--- src/rtl/calc_drv_pkg.sv ---
// Shared types and constants for the calculator port driver.
package calc_drv_pkg;

    typedef enum logic [2:0] {
        StIdle,
        StSendOp1,
        StSendOp2,
        StWaitResp,
        StHoldRsp
    } drv_state_e;

    localparam logic [3:0] CMD_NOP = 4'd0;
    localparam logic [3:0] CMD_ADD = 4'd1;
    localparam logic [3:0] CMD_SUB = 4'd2;
    localparam logic [3:0] CMD_SHL = 4'd5;
    localparam logic [3:0] CMD_SHR = 4'd6;

    localparam logic [1:0] RESP_NONE = 2'd0;
    localparam logic [1:0] RESP_OK   = 2'd1;
    localparam logic [1:0] RESP_ERR  = 2'd2;
    localparam logic [1:0] RESP_INV  = 2'd3;

endpackage

--- src/rtl/calc_drv_timer.sv ---
// WAIT_RESP cycle counter. expired is high during the TIMEOUT_CYCLES-th enabled cycle.
// Only instantiated when CALC_DRV_TIMEOUT_EN is defined.
module calc_drv_timer #(
    parameter int unsigned TIMEOUT_CYCLES = 10
) (
    input  logic c_clk,
    input  logic reset,
    input  logic clear,
    input  logic enable,
    output logic expired
);

    localparam int unsigned CntW = (TIMEOUT_CYCLES > 1) ? $clog2(TIMEOUT_CYCLES) : 1;
    localparam logic [CntW-1:0] Limit = CntW'(TIMEOUT_CYCLES - 1);

    logic [CntW-1:0] count_q;

    assign expired = enable && (count_q == Limit);

    // Count enabled cycles, saturating at the limit; clear whenever not waiting.
    always_ff @(posedge c_clk) begin
        if (reset || clear) begin
            count_q <= '0;
        end else if (enable && !expired) begin
            count_q <= count_q + CntW'(1);
        end
    end

endmodule

--- src/rtl/calc_port_driver.sv ---
// Drives one calculator request port: accepts a command with two operands, serialises it
// onto the req bus over two cycles, waits for the response and holds it until taken.
// Optional WAIT_RESP timeout enabled by defining CALC_DRV_TIMEOUT_EN.
module calc_port_driver
    import calc_drv_pkg::*;
#(
    parameter int unsigned TIMEOUT_CYCLES = 10
) (
    input  logic        c_clk,
    input  logic        reset,
    input  logic        in_valid,
    output logic        in_ready,
    input  logic [3:0]  in_cmd,
    input  logic [31:0] in_op1,
    input  logic [31:0] in_op2,
    output logic [3:0]  req_cmd_out,
    output logic [31:0] req_data_out,
    input  logic [1:0]  out_resp,
    input  logic [31:0] out_data,
    output logic        rsp_valid,
    input  logic        rsp_ready,
    output logic [1:0]  rsp_resp,
    output logic [31:0] rsp_data,
    output logic        rsp_timeout
);

    drv_state_e  state_q, state_d;
    logic [3:0]  cmd_q, cmd_d;
    logic [31:0] op1_q, op1_d;
    logic [31:0] op2_q, op2_d;
    logic [1:0]  resp_q, resp_d;
    logic [31:0] data_q, data_d;
    logic        timed_out;

`ifdef CALC_DRV_TIMEOUT_EN
    logic timeout_q, timeout_d;
    logic wait_active;

    assign wait_active = (state_q == StWaitResp);

    calc_drv_timer #(
        .TIMEOUT_CYCLES(TIMEOUT_CYCLES)
    ) u_timer (
        .c_clk  (c_clk),
        .reset  (reset),
        .clear  (!wait_active),
        .enable (wait_active),
        .expired(timed_out)
    );

    assign rsp_timeout = timeout_q;
`else
    assign timed_out   = 1'b0;
    assign rsp_timeout = 1'b0;

    // The limit only matters with the timer built in.
    if (TIMEOUT_CYCLES == 0) begin : g_no_timer_cfg
    end
`endif

    assign rsp_resp = resp_q;
    assign rsp_data = data_q;

    // Next-state, capture and req/handshake outputs.
    always_comb begin
        state_d      = state_q;
        cmd_d        = cmd_q;
        op1_d        = op1_q;
        op2_d        = op2_q;
        resp_d       = resp_q;
        data_d       = data_q;
`ifdef CALC_DRV_TIMEOUT_EN
        timeout_d    = timeout_q;
`endif
        in_ready     = 1'b0;
        rsp_valid    = 1'b0;
        req_cmd_out  = CMD_NOP;
        req_data_out = '0;

        case (state_q)
            StIdle: begin
                in_ready = 1'b1;
                if (in_valid) begin
                    cmd_d   = in_cmd;
                    op1_d   = in_op1;
                    op2_d   = in_op2;
                    state_d = StSendOp1;
                end
            end
            StSendOp1: begin
                req_cmd_out  = cmd_q;
                req_data_out = op1_q;
                state_d      = StSendOp2;
            end
            StSendOp2: begin
                req_data_out = op2_q;
                // The calculator never answers a no-op, so synthesise an empty result.
                if (cmd_q == CMD_NOP) begin
                    resp_d    = RESP_NONE;
                    data_d    = '0;
`ifdef CALC_DRV_TIMEOUT_EN
                    timeout_d = 1'b0;
`endif
                    state_d   = StHoldRsp;
                end else begin
                    state_d = StWaitResp;
                end
            end
            StWaitResp: begin
                // A response on the limit cycle wins over the timeout.
                if (out_resp != RESP_NONE) begin
                    resp_d    = out_resp;
                    data_d    = out_data;
`ifdef CALC_DRV_TIMEOUT_EN
                    timeout_d = 1'b0;
`endif
                    state_d   = StHoldRsp;
                end else if (timed_out) begin
                    resp_d    = RESP_NONE;
                    data_d    = '0;
`ifdef CALC_DRV_TIMEOUT_EN
                    timeout_d = 1'b1;
`endif
                    state_d   = StHoldRsp;
                end
            end
            StHoldRsp: begin
                rsp_valid = 1'b1;
                if (rsp_ready) begin
                    state_d = StIdle;
                end
            end
            default: state_d = StIdle;
        endcase
    end

    // State and capture registers; reset discards any in-flight transaction.
    always_ff @(posedge c_clk) begin
        if (reset) begin
            state_q   <= StIdle;
            cmd_q     <= '0;
            op1_q     <= '0;
            op2_q     <= '0;
            resp_q    <= '0;
            data_q    <= '0;
`ifdef CALC_DRV_TIMEOUT_EN
            timeout_q <= 1'b0;
`endif
        end else begin
            state_q   <= state_d;
            cmd_q     <= cmd_d;
            op1_q     <= op1_d;
            op2_q     <= op2_d;
            resp_q    <= resp_d;
            data_q    <= data_d;
`ifdef CALC_DRV_TIMEOUT_EN
            timeout_q <= timeout_d;
`endif
        end
    end

endmodule

--- config.mk ---
export PLATFORM = asap7
export DESIGN_NAME = calc_port_driver
export DESIGN_NICKNAME = d
export VERILOG_FILES = /design/src/rtl/calc_drv_pkg.sv /design/src/rtl/calc_drv_timer.sv /design/src/rtl/calc_port_driver.sv
export SDC_FILE = /design/constraint.sdc
export NUM_CORES = 1
export LEC_CHECK = 0
export ABC_CLOCK_PERIOD_IN_PS = 235
export BUFFER_PORTS_ARGS = -buffer_cell BUFx2_ASAP7_75t_R
export CAP_MARGIN = 20
export CORE_MARGIN = 0.75
export CORE_UTILIZATION = 47
export CORNER = TC
export CTS_BUF_LIST = BUFx4_ASAP7_75t_R BUFx8_ASAP7_75t_R
export CTS_CLUSTER_DIAMETER = 40
export DETAILED_ROUTE_END_ITERATION = 6
export PLACE_DENSITY = 0.83
export SLEW_MARGIN = 20
export SYNTH_ARGS = -nofsm -noshare
export SYNTH_HDL_FRONTEND = slang
export SYNTH_SLANG_ARGS = --single-unit
--- constraint.sdc ---
# times in ps, capacitances in fF
create_clock -name c_clk -period 235 [get_ports c_clk]
set_clock_uncertainty 5 [all_clocks]
set_input_delay 35.25 -clock c_clk [delete_from_list [all_inputs] [get_ports c_clk]]
set_output_delay 35.25 -clock c_clk [all_outputs]
set_load 3 [all_outputs]
Yosys cells after proc, flatten, opt, wreduce, memory -nomap -nowiden --
Index checks and enable logic that the tools add are counted.
Word-level totals: logic and storage cells 36, flip-flop bits (word level) 105
Operators by class: reduce and logical (&&, ||, !) cells 7, multiplexer cells 15, eq/ne operators 8
Operators with widths (number):
- 32-bit one-hot mux with 2 select lines | 2
- 32-bit 2-to-1 mux | 2
- 3-bit one-hot mux with 5 select lines | 1
- 3-bit 2-to-1 mux | 4
- 2-bit inequality test, second input constant | 4
- 3-bit by 2-bit == test with 1-bit output, second input constant | 2
- 3-bit AND reduction | 2
- 4-bit zero test | 1
- 2-bit 2-to-1 mux | 2
- 4-bit 2-to-1 mux | 1
- 2-bit one-hot mux with 2 select lines | 1
- 2-bit nonzero test | 2
- 3-bit by 1-bit == test with 1-bit output, second input constant | 1
- 3-bit == test, second input constant | 1
- 3-bit zero test | 1
- 1-bit 2-to-1 mux | 2
- 2-bit AND reduction | 1

Logic depth before layout (Yosys ltp) --
Gate-level depths: netlist of the first run.
depth after elaboration 3, gate-level depth with buffers 6

Worst setup path before layout of the first run --
Ideal clock, no wire load.
kind register to output, start point reg state_q[2], end point out req_data_out[16], buffers on the path 2, path slack -28.7 ps, cell stages (with the launch flop) 6, data required time 194.8 ps, data arrival time 223.5 ps, cell sequence DFFHQNx1 -> INVx1 -> OR3x1 -> BUFx2 -> BUFx2 -> OAI22x1
Between the ends: cells in the longest elaborated chain, start to end 2, elaborated cells on any way between the ends 3
Ends and longest elaborated chain:
- from (decl) | line calc_port_driver.sv:27 | drv_state_e state_q, state_d;
- from (signal assigned) | line calc_port_driver.sv:140 | state_q <= StIdle;
- from (signal assigned) | line calc_port_driver.sv:150 | state_q <= state_d;
- 3-bit by 2-bit == test with 1-bit output / 3-bit by 1-bit == test with 1-bit output (equally long branches) | line calc_port_driver.sv:80 | case (state_q)
- 32-bit one-hot mux with 2 select lines * | line calc_port_driver.sv:80
- to (decl) | line calc_port_driver.sv:17 | output logic [31:0] req_data_out,
Mark *: on every way between the ends. The rest lies on a longest branch, timed or not.

Worst setup path in the final report of the first run --
start point reg state_q[0], end point out req_data_out[17]
The elaborated chain is that of the path after synthesis.

==> impl_results.md, run 1 <==
* Status: finished with violations
* Failing checks: setup timing
* Critical Path Slowest Stage Cell: DFFHQNx1
* Final GP Congestion at between 0.5 and 0.6
* Post-DP Area at between 70 and 80 um2
* Critical path cell sequence: BUFx3 > OR3x2 > BUFx6f > OAI22x1 > BUFx3
* Die area at 167 um2
* Sw Ratio at a little under a third
* Vias at around 5700
* Reg area at 30.6 um2
* Remaining DRCs at 0
* Remaining antenna violation count at 0
* Final Power at between 1 and 1.5 mW
* Layout Nets at around 860
* CP max stage delay at between 50 and 60 ps
* Post-synthesis register bit count at about 110
* Core Area at around 130 um2
* Warning count from the yosys run at 1
* Post-detail-place hpwl at between 900 and 1000 um
* Simple-gate share of the synthesized area at between 10% and 20%
* Share of layout cells above drive strength 1 at about three fifths
* Min Hold Slack at around 5.4 ps
* Max-Cap Viols at 0
* HP Class: in2reg
* Post-synthesis adder-cell area fraction at 0%
* Synth Instances at 417
* F_max at about 3.2 GHz
* Ant. Diodes at 0
* Commonest non-fill, non-tap cell in the layout: BUFx2
* Reg clk slew, reported paths at 30 ps
* WS Path Type: reg2out
* Final Hold Vio Count at 0
* Die width at ~13 um
* Synth top area cells: DFFHQNx1 (50%), OA211x2 (13%), NAND2x1 (10%), OAI22x1 (7.6%), AO32x1 (6.5%)
* Worst slack, placed at -10.9 ps
* Syn Area/Cell at ~0.15 um2
* Commonest non-fill, non-tap cells in the layout: BUFx2 (276), DFFHQNx1 (105), NAND2x1 (70), OA211x2 (70), BUFx3 (50)
* Critical Path Sink Type: output port
* Sequential area share after synthesis at 50.0%
* Relative slew slack at between 70% and 80%
* Ys async rst share at 0%
* First-pass GRT wire length at about 2700 um
* Total CTS buffers at 9
* R2R Setup Slk at -38 ps
* Clock buffer depth at 2
* Fin. max-slew vios at 0
* Worst slew pin tran at 86.1 ps
* Peak VDD IR at between 6000 and 7000 uV
* P_leak at between 90 and 100 nW
* RSZ-0062 raised after global routing: yes
* Starting density of the core at a little under half
* Setup-violating endpoint count in the final report at 140
* Vias/cell at 6.81
* Post-synthesis compound-gate area fraction at 28.6%
* Port Buffers at 177
* Internal power at 979 uW
* Root buf cell: BUFx4
* First-pass iteration count of the detailed router at 4
* PnR worst setup slack at -77.7 ps
* Most used cell, CP: BUFx3
* Layout Cells excl Fill at approximately 840
* CTS Sinks at approximately 110
* Yosys top cell area share at roughly half
* Die height at 12.9 um
* Mapped cell area at 61.2 um2
* Fin Setup TNS at -4939 ps
* Fill cells at 520
* I/O pin cnt at around 180
* Area grow syn2layout at 53.7%
* Critical path buffer and inverter count at 3
* Fin crit share at 133%
* TritonCTS clock tree: built
* Xor/xnor share of the synthesized area at 0%
* Vias in the first global route at 5563
* Clock power frac at 20.2%
* Utilization after layout at approximately 73%
* Largest family of logic cells by synthesized area: compound AO/OA/AOI/OAI gates
* Combinational Power Share at ~33%
* P per Cell Area at 15000 nW/um2
* Per-cell routed wire length at 2.07 um
* Worst endpoint required time at roughly 200 ps
* # H-tree levels at 3
* Multi-input gate area at 25.8 um2
* Fin crit period at between 300 and 400 ps
* Post-Syn Nets at between 500 and 600
* Largest net degree at the start of global routing at 75
* Site row count at 42
* Leading area contributor after synthesis: DFFHQNx1
* Worst-skew pair later-pin latency at a little under 70 ps
* Max FO, Critical Path at 12
* Post-synth cell types at 20
* Top_reg_cell synth: DFFHQNx1
* Critical Path Source Type: flop
* GRT Util Overall at 12.8%
* Register share of total power at approximately 46%
* CP delay by family, top: buffers and inverters
* Crit path DAT at 273 ps
* Placed insts at 660
* Final instance area at between 90 and 100 um2
* Drt initial violations at roughly 140
* Switching power at approximately 430 uW
* Final WL at 1730 um
* Gr ovfl total at 0
-- per-layer routing --
metal / routed length, um / part of all wire, % / vias up / GRT usage, %
M5: 67 / 3.9 / 2 / 4.00
M6: 0 / 0 / 0 / 0
M3: 845 / 49 / 513 / 26.8
M7: 0 / 0 / - / 0
M2: 579 / 33 / 2933 / 26.9
M1: - / - / 2164 / -
M4: 239 / 14 / 94 / 4.89
-- worst reg2reg max path: cells and delay by family (launching register included) --
family	cells	stage delay, ps
DFF	1	60
AOI/OAI and AO/OA	1	29
and+or+nand+nor	3	62
buffers and inverters	5	107
-- registers in the layout, indices dropped and copies added, names as in the netlist --
name      cells
op1_q        32
rsp_resp      2
rsp_data     32
cmd_q         4
state_q       3
op2_q        32
-- final cells by class --
cell class | count | share of cell area (%)
sequential | 105 | 32.5
multi-input combinational | 231 | 27.4
timing repair buffer | 362 | 33.6
tap | 84 | 2.60
clock buffer | 11 | 1.27
clock inverter | 5 | 0.728
inverter | 39 | 1.84
tie | 1 | 0.0465
-- synth_stat cells, types with 4 or more instances --
master and instances:
OA211x2 70, DFFHQNx1 105, OR3x1 5, OAI22x1 32, BUFx2 24, INVx1 39, BUFx3 12, BUFx4f 4
NOR2x1 7, NAND2x1 71, AO32x1 34
-- kinds of logic after synthesis --
logic type             Yosys count
buffers and inverters           80
and+or+nand+nor                 89
AOI/OAI and AO/OA              142
DFF                            105
other                            1
-- what timing repair did --
item	CTS	global route
endpoints found under the setup margin	104	140
pin swaps	26	4
hold endpoints to repair	104	0
resized for setup	66	7
gates cloned	10	1
setup buffers	15	0
hold buffers	136	0
-- final timing paths --
check / startpoint / end / depth (start not counted)
worst max-delay path: state_q[0] / req_data_out[17] / 5
worst min-delay path: out_resp[1] / rsp_resp[1] / 3
worst max register to register: state_q[0] / op1_q[24] / 9
worst min register to register: rsp_data[25] / rsp_data[25] / 2
-- power by group through the flow --
stage / clock network [mW] / registers (mW) / logic, mW
6_report: 0.285 / 0.655 / 0.471
5_1_grt: 0.302 / 0.658 / 0.490
4_1_cts: 0.284 / 0.655 / 0.464
3_5_place_dp: 0 / 0.678 / 0.329
3_3_place_gp: 0 / 0.678 / 0.324
2_1_floorplan: 0 / 0.676 / 0.253
Power figures use the tool's default switching activity.
==> inputs of run 2 (changes only) <==
- ABC_CLOCK_PERIOD_IN_PS: 235 -> 370
- CORE_UTILIZATION: 47 -> 55
- PLACE_DENSITY: 0.83 -> 0.9
- clock period: 235 -> 370 ps (I/O delays scaled with it)
==> run 2 against run 1 <==
Clock-buffer cell count unchanged. Setup slack better by 84 ps. Cell area down 18%. Routed wire length shrank 26%. Flip-flop and latch count unchanged. The run now ends clean. Critical path depth is the same. Register-to-register slack gained 110 ps. Clock power decreased by 39%. Hold slack worse by 2.0 ps. Sequential share of layout area increased by 7.1 points. Sequential power decreased by 36%.
==> impl_results.md, run 2 (synthesized netlist as in run 1, its figures left out) <==
* Status: completed
* Clock buffer depth at 2
* Area grow syn2layout at 26.1%
* Post-DP Area at roughly 74 um2
* Starting density of the core at between 50% and 60%
* Total CTS buffers at 9
* Combinational Power Share at 25.1%
* Share of layout cells above drive strength 1 at between 40% and 50%
* Remaining antenna violation count at 0
* TritonCTS clock tree: built
* R2r startpoint: state_q[2]
* Commonest non-fill, non-tap cells in the layout: BUFx2 (199), DFFHQNx1 (105), NAND2x1 (71)
* CTS Sinks at 105
* Crit path DAT at roughly 300 ps
* Reg clk slew, reported paths at 28 ps
* F_max at approximately 2.7 GHz
* Core Area at between 100 and 150 um2
* Worst slew pin tran at ~180 ps
* Switching power at about 240 uW
* Commonest non-fill, non-tap cell in the layout: BUFx2
* Internal power at approximately 550 uW
* Final instance area at approximately 77 um2
* Per-cell routed wire length at roughly 1.9 um
* Critical Path Source Type: flop
* Layout Nets at 700
* Fill cells at 474
* R2R depth at 6
* Fin crit share at between 90% and 100%
* Critical Path Slowest Stage Cell: DFFHQNx1
* Setup-violating endpoint count in the final report at 0
* Gr ovfl total at 0
* Vias at about 4800
* Hold endpoint: rsp_data[25]
* Peak VDD IR at 4640 uV
* WS Path Type: reg2out
* Critical path cell sequence: INVx1 > OR3x1 > BUFx10 > OAI22x1 > BUFx2
* Final GP Congestion at about 0.59
* # H-tree levels at 3
* P per Cell Area at 10200 nW/um2
* Register share of total power at 52.9%
* Fin crit period at 364 ps
* Fin Setup TNS at 0 ps
* Max-Cap Viols at 0
* Final Hold Vio Count at 0
* Root buf cell: BUFx4
* Max FO, Critical Path at 32
* RR Endpoint: cmd_q[1]
* Port Buffers at 177
* Vias in the first global route at 4493
* Remaining DRCs at 0
* Worst hold path depth at 2
* GRT Util Overall at 10.3%
* Final WL at approximately 1300 um
* First-pass GRT wire length at 2010 um
* R2R Setup Slk at about 71 ps
* P_leak at 67.0 nW
* HP Class: in2reg
* Critical Path Sink Type: output port
* Die height at 12.0 um
* Ant. Diodes at 0
* Worst-skew pair later-pin latency at about 64 ps
* Sw Ratio at 30.4%
* First-pass iteration count of the detailed router at 4
* Fin. max-slew vios at 0
* I/O pin cnt at 179
* Largest net degree at the start of global routing at just over 80
* Clock power frac at 22.0%
* Multi-input gate area at about 25 um2
* Post-detail-place hpwl at slightly below 900 um
* CP max stage delay at 60 ps
* Reg area at just over 30 um2
* Worst Hold Launch: out_data[25]
* Die width at about 12 um
* Vias/cell at 7.06
* Drt initial violations at around 130
* Site row count at 38
* RSZ-0062 raised after global routing: no
* Die area at approximately 150 um2
* Relative slew slack at around 45%
* Worst endpoint required time at 310 ps
## run 2: worst max-delay path, delay by kind of cell (launching register included)
kind	cells	cell delay (ps)
compound gates	1	25
buf+inv	3	93
flops	1	60
simple gates	1	45
## run 2: metrics by stage
step                cells  hold slack (ps)  worst slack, ps  power [mW]  util (%)
floorplan             417             47.0             86.0       0.585         -
global placement      635             61.8             71.1       0.619      68.3
detailed placement    635             62.1             63.7       0.622      68.3
CTS                   659            0.428             8.87       0.787      70.4
global route          674           -0.289             1.41       0.811      71.4
finish                674             3.40             6.19       0.789      71.4
## run 2: worst max path at each step
stage	from	end	slack [ps]
2_1_floorplan	state_q[2]	req_data_out[16]	86
3_3_place_gp	state_q[2]	req_data_out[28]	71
6_report	state_q[2]	req_data_out[29]	6
5_1_grt	state_q[2]	req_data_out[27]	1
3_5_place_dp	state_q[2]	req_data_out[29]	64
4_1_cts	state_q[2]	req_data_out[29]	9
## run 2: layout make-up
type | count | area share [%]
clock buffers | 11 | 1.64
well taps | 76 | 2.87
flip-flops and latches | 105 | 39.7
clock inverters | 4 | 0.434
repair buffers | 207 | 20.2
tie cells | 1 | 0.0567
inverters | 39 | 2.23
multi-input cells | 231 | 32.9
## run 2: per-layer routing
| metal | global-route usage (%) | up-vias | wire [um] |
|---|---|---|---|
| M1 | - | 1853 | - |
| M4 | 5.54 | 75 | 195 |
| M6 | 0 | 0 | 0 |
| M5 | 3.60 | 0 | 56 |
| M7 | 0 | - | 0 |
| M2 | 23.1 | 2435 | 452 |
| M3 | 18.6 | 398 | 571 |
## run 2: timing repair
action,CTS,global route
hold endpoints to repair,7,15
endpoints found under the setup margin,30,7
resized for setup,1,1
setup buffers,2,0
hold buffers,7,15
## run 2: power by group through the flow
stage | combinational (mW) | clock [mW] | sequential, mW
CTS | 0.194 | 0.175 | 0.417
detailed placement | 0.190 | 0 | 0.432
finish | 0.198 | 0.173 | 0.417
global route | 0.207 | 0.185 | 0.419
floorplan | 0.156 | 0 | 0.429
global placement | 0.186 | 0 | 0.433
==> inputs of run 3 (changes only) <==
- ABC_CLOCK_PERIOD_IN_PS: 370 -> 385
- BUFFER_PORTS_ARGS: -buffer_cell BUFx2_ASAP7_75t_R -> -buffer_cell BUFx3_ASAP7_75t_R
- CORE_UTILIZATION: 55 -> 52
- PLACE_DENSITY: 0.9 -> 0.86
- clock period: 370 -> 385 ps (I/O delays scaled with it)
==> run 3 against run 2 <==
Total power fell by 2.6%. Sequential share of layout area shrank 1.5 points. First-iteration DRC count up 22%. Setup slack better by 15 ps. Flip-flop and latch count did not move. Critical path type unchanged. Hold slack improved by 0.12 ps. Combinational power rose by 4%. Non-clock buffer count grew 10. Highest routed layer unchanged. Cell area is 4.0% higher.
==> impl_results.md, run 3 (synthesized netlist as in run 1, its figures left out) <==
* Fin crit share at 94.5%
* Commonest non-fill, non-tap cell in the layout: BUFx3
* TritonCTS clock tree: built
* Final Power at 768 uW
* Core Area at 114 um2
* Critical Path Sink Type: output port
* Setup-violating endpoint count in the final report at 0
* Max-Cap Viols at 0
* Worst slew pin tran at between 200 and 300 ps
* WS Path Type: reg2out
* Layout Cells excl Fill at between 600 and 700
* Port Buffers at about 180
* Reg clk slew, reported paths at approximately 27 ps
* Die width at around 12 um
* Largest net degree at the start of global routing at 99
* Worst hold path depth at 2
* Worst Hold Launch: out_data[19]
* Fin Setup TNS at 0 ps
* Vias/cell at between 6 and 7
* Utilization after layout at 70.6%
* Starting density of the core at between 50% and 60%
* I/O pin cnt at approximately 180
* Clock buffer depth at 2
* # H-tree levels at 3
* Gr ovfl total at 0
* Root buf cell: BUFx4
* CP max stage delay at ~67 ps
* First-pass iteration count of the detailed router at 4
* Total CTS buffers at 9
* First-pass GRT wire length at between 2000 and 2500 um
* Most used cell, CP: BUFx3
* Area grow syn2layout at 31.1%
* Relative slew slack at 21.5%
* Final WL at roughly 1300 um
* Reg area at 30.6 um2
* Fin. max-slew vios at 0
* RR Endpoint: cmd_q[1]
* Drt initial violations at 155
* Critical Path Slowest Stage Cell: DFFHQNx1
* Die area at around 150 um2
* Crit path DAT at around 300 ps
* GRT Util Overall at approximately 10%
* Worst endpoint required time at 322 ps
* Post-detail-place hpwl at roughly 930 um
* Post-CTS sizing at 0
* Share of layout cells above drive strength 1 at around half
* P_leak at 75.2 nW
* Hold endpoint: rsp_data[19]
* Remaining antenna violation count at 0
* Layout Nets at a little over 700
* Final Hold Vio Count at 0
* F_max at around 2.7 GHz
* Vias in the first global route at around 4400
* P per Cell Area at roughly 9600 nW/um2
* R2R depth at 6
* Min Hold Slack at roughly 3.5 ps
* Ant. Diodes at 0
* Fin crit period at 364 ps
* Multi-input gate area at approximately 25 um2
* Max FO, Critical Path at 20
* Worst-skew pair later-pin latency at 64 ps
* Fill cells at between 500 and 600
* RSZ-0062 raised after global routing: no
* HP Class: in2reg
* Die height at 12.3 um
* Peak VDD IR at 5340 uV
* Critical path cell sequence: INVx1 > OR3x1 > BUFx3 > OAI22x1 > BUFx3
* Status: completed
* Vias at 4755
* Placed insts at roughly 640
* Critical Path Source Type: flop
* Remaining DRCs at 0
* Commonest non-fill, non-tap cells in the layout: BUFx3 (186), DFFHQNx1 (105), NAND2x1 (71)
* CTS Sinks at 105
* R2r startpoint: state_q[0]
* Per-cell routed wire length at between 1.5 and 2 um
* R2R Setup Slk at ~47 ps
* Site row count at 39
* Final GP Congestion at around 0.57
==> run 3: layout make-up <==
class	instances	share of cell area, %
clock inverter	3	0.254
tap	78	2.83
inverter	39	2.14
timing repair buffer	217	23.3
tie	1	0.0545
clock buffer	12	1.62
sequential	105	38.1
multi-input combinational	231	31.7
==> run 3: report_power, final <==
part / switching (mW) / internal, mW
Sequential: 0.0293 / 0.372
Combinational: 0.101 / 0.104
Clock: 0.0991 / 0.0628
Total: 0.229 / 0.539
==> run 3: critical path, delay by kind of cell, from the launching register on <==
kind	cells	cell delay (ps)
and+or+nand+nor	1	36
DFF	1	67
AOI/OAI and AO/OA	1	28
buffers and inverters	3	90
==> run 3: routing by layer <==
layer	up-vias	wire (um)	GRT usage [%]
M1	1873	-	-
M7	-	0	0
M3	363	589	18.1
M2	2437	467	22.4
M5	0	63	4.00
M4	82	204	5.77
M6	0	0	0
==> run 3: worst max-delay path by stage <==
stage,startpoint,to,slack [ps]
final,state_q[0],req_data_out[29],21
after global routing,state_q[0],req_data_out[27],10
after CTS,state_q[2],req_data_out[27],12
after detailed placement,state_q[2],req_data_out[27],87
after global placement,state_q[2],req_data_out[28],93
after floorplan,state_q[2],req_data_out[16],99
==> run 3: per-stage QoR <==
step	area, um2	setup WS [ps]
after floorplan	61.2	98.8
after global placement	76.4	92.8
after detailed placement	76.4	87.5
after CTS	78.0	11.8
after global routing	80.3	9.87
final	80.3	21.2
==> run 3: timing repair <==
action | CTS | global route
endpoints found under the setup margin | 0 | 12
hold buffers | 1 | 28
setup buffers | 0 | 3
hold endpoints to repair | 2 | 28
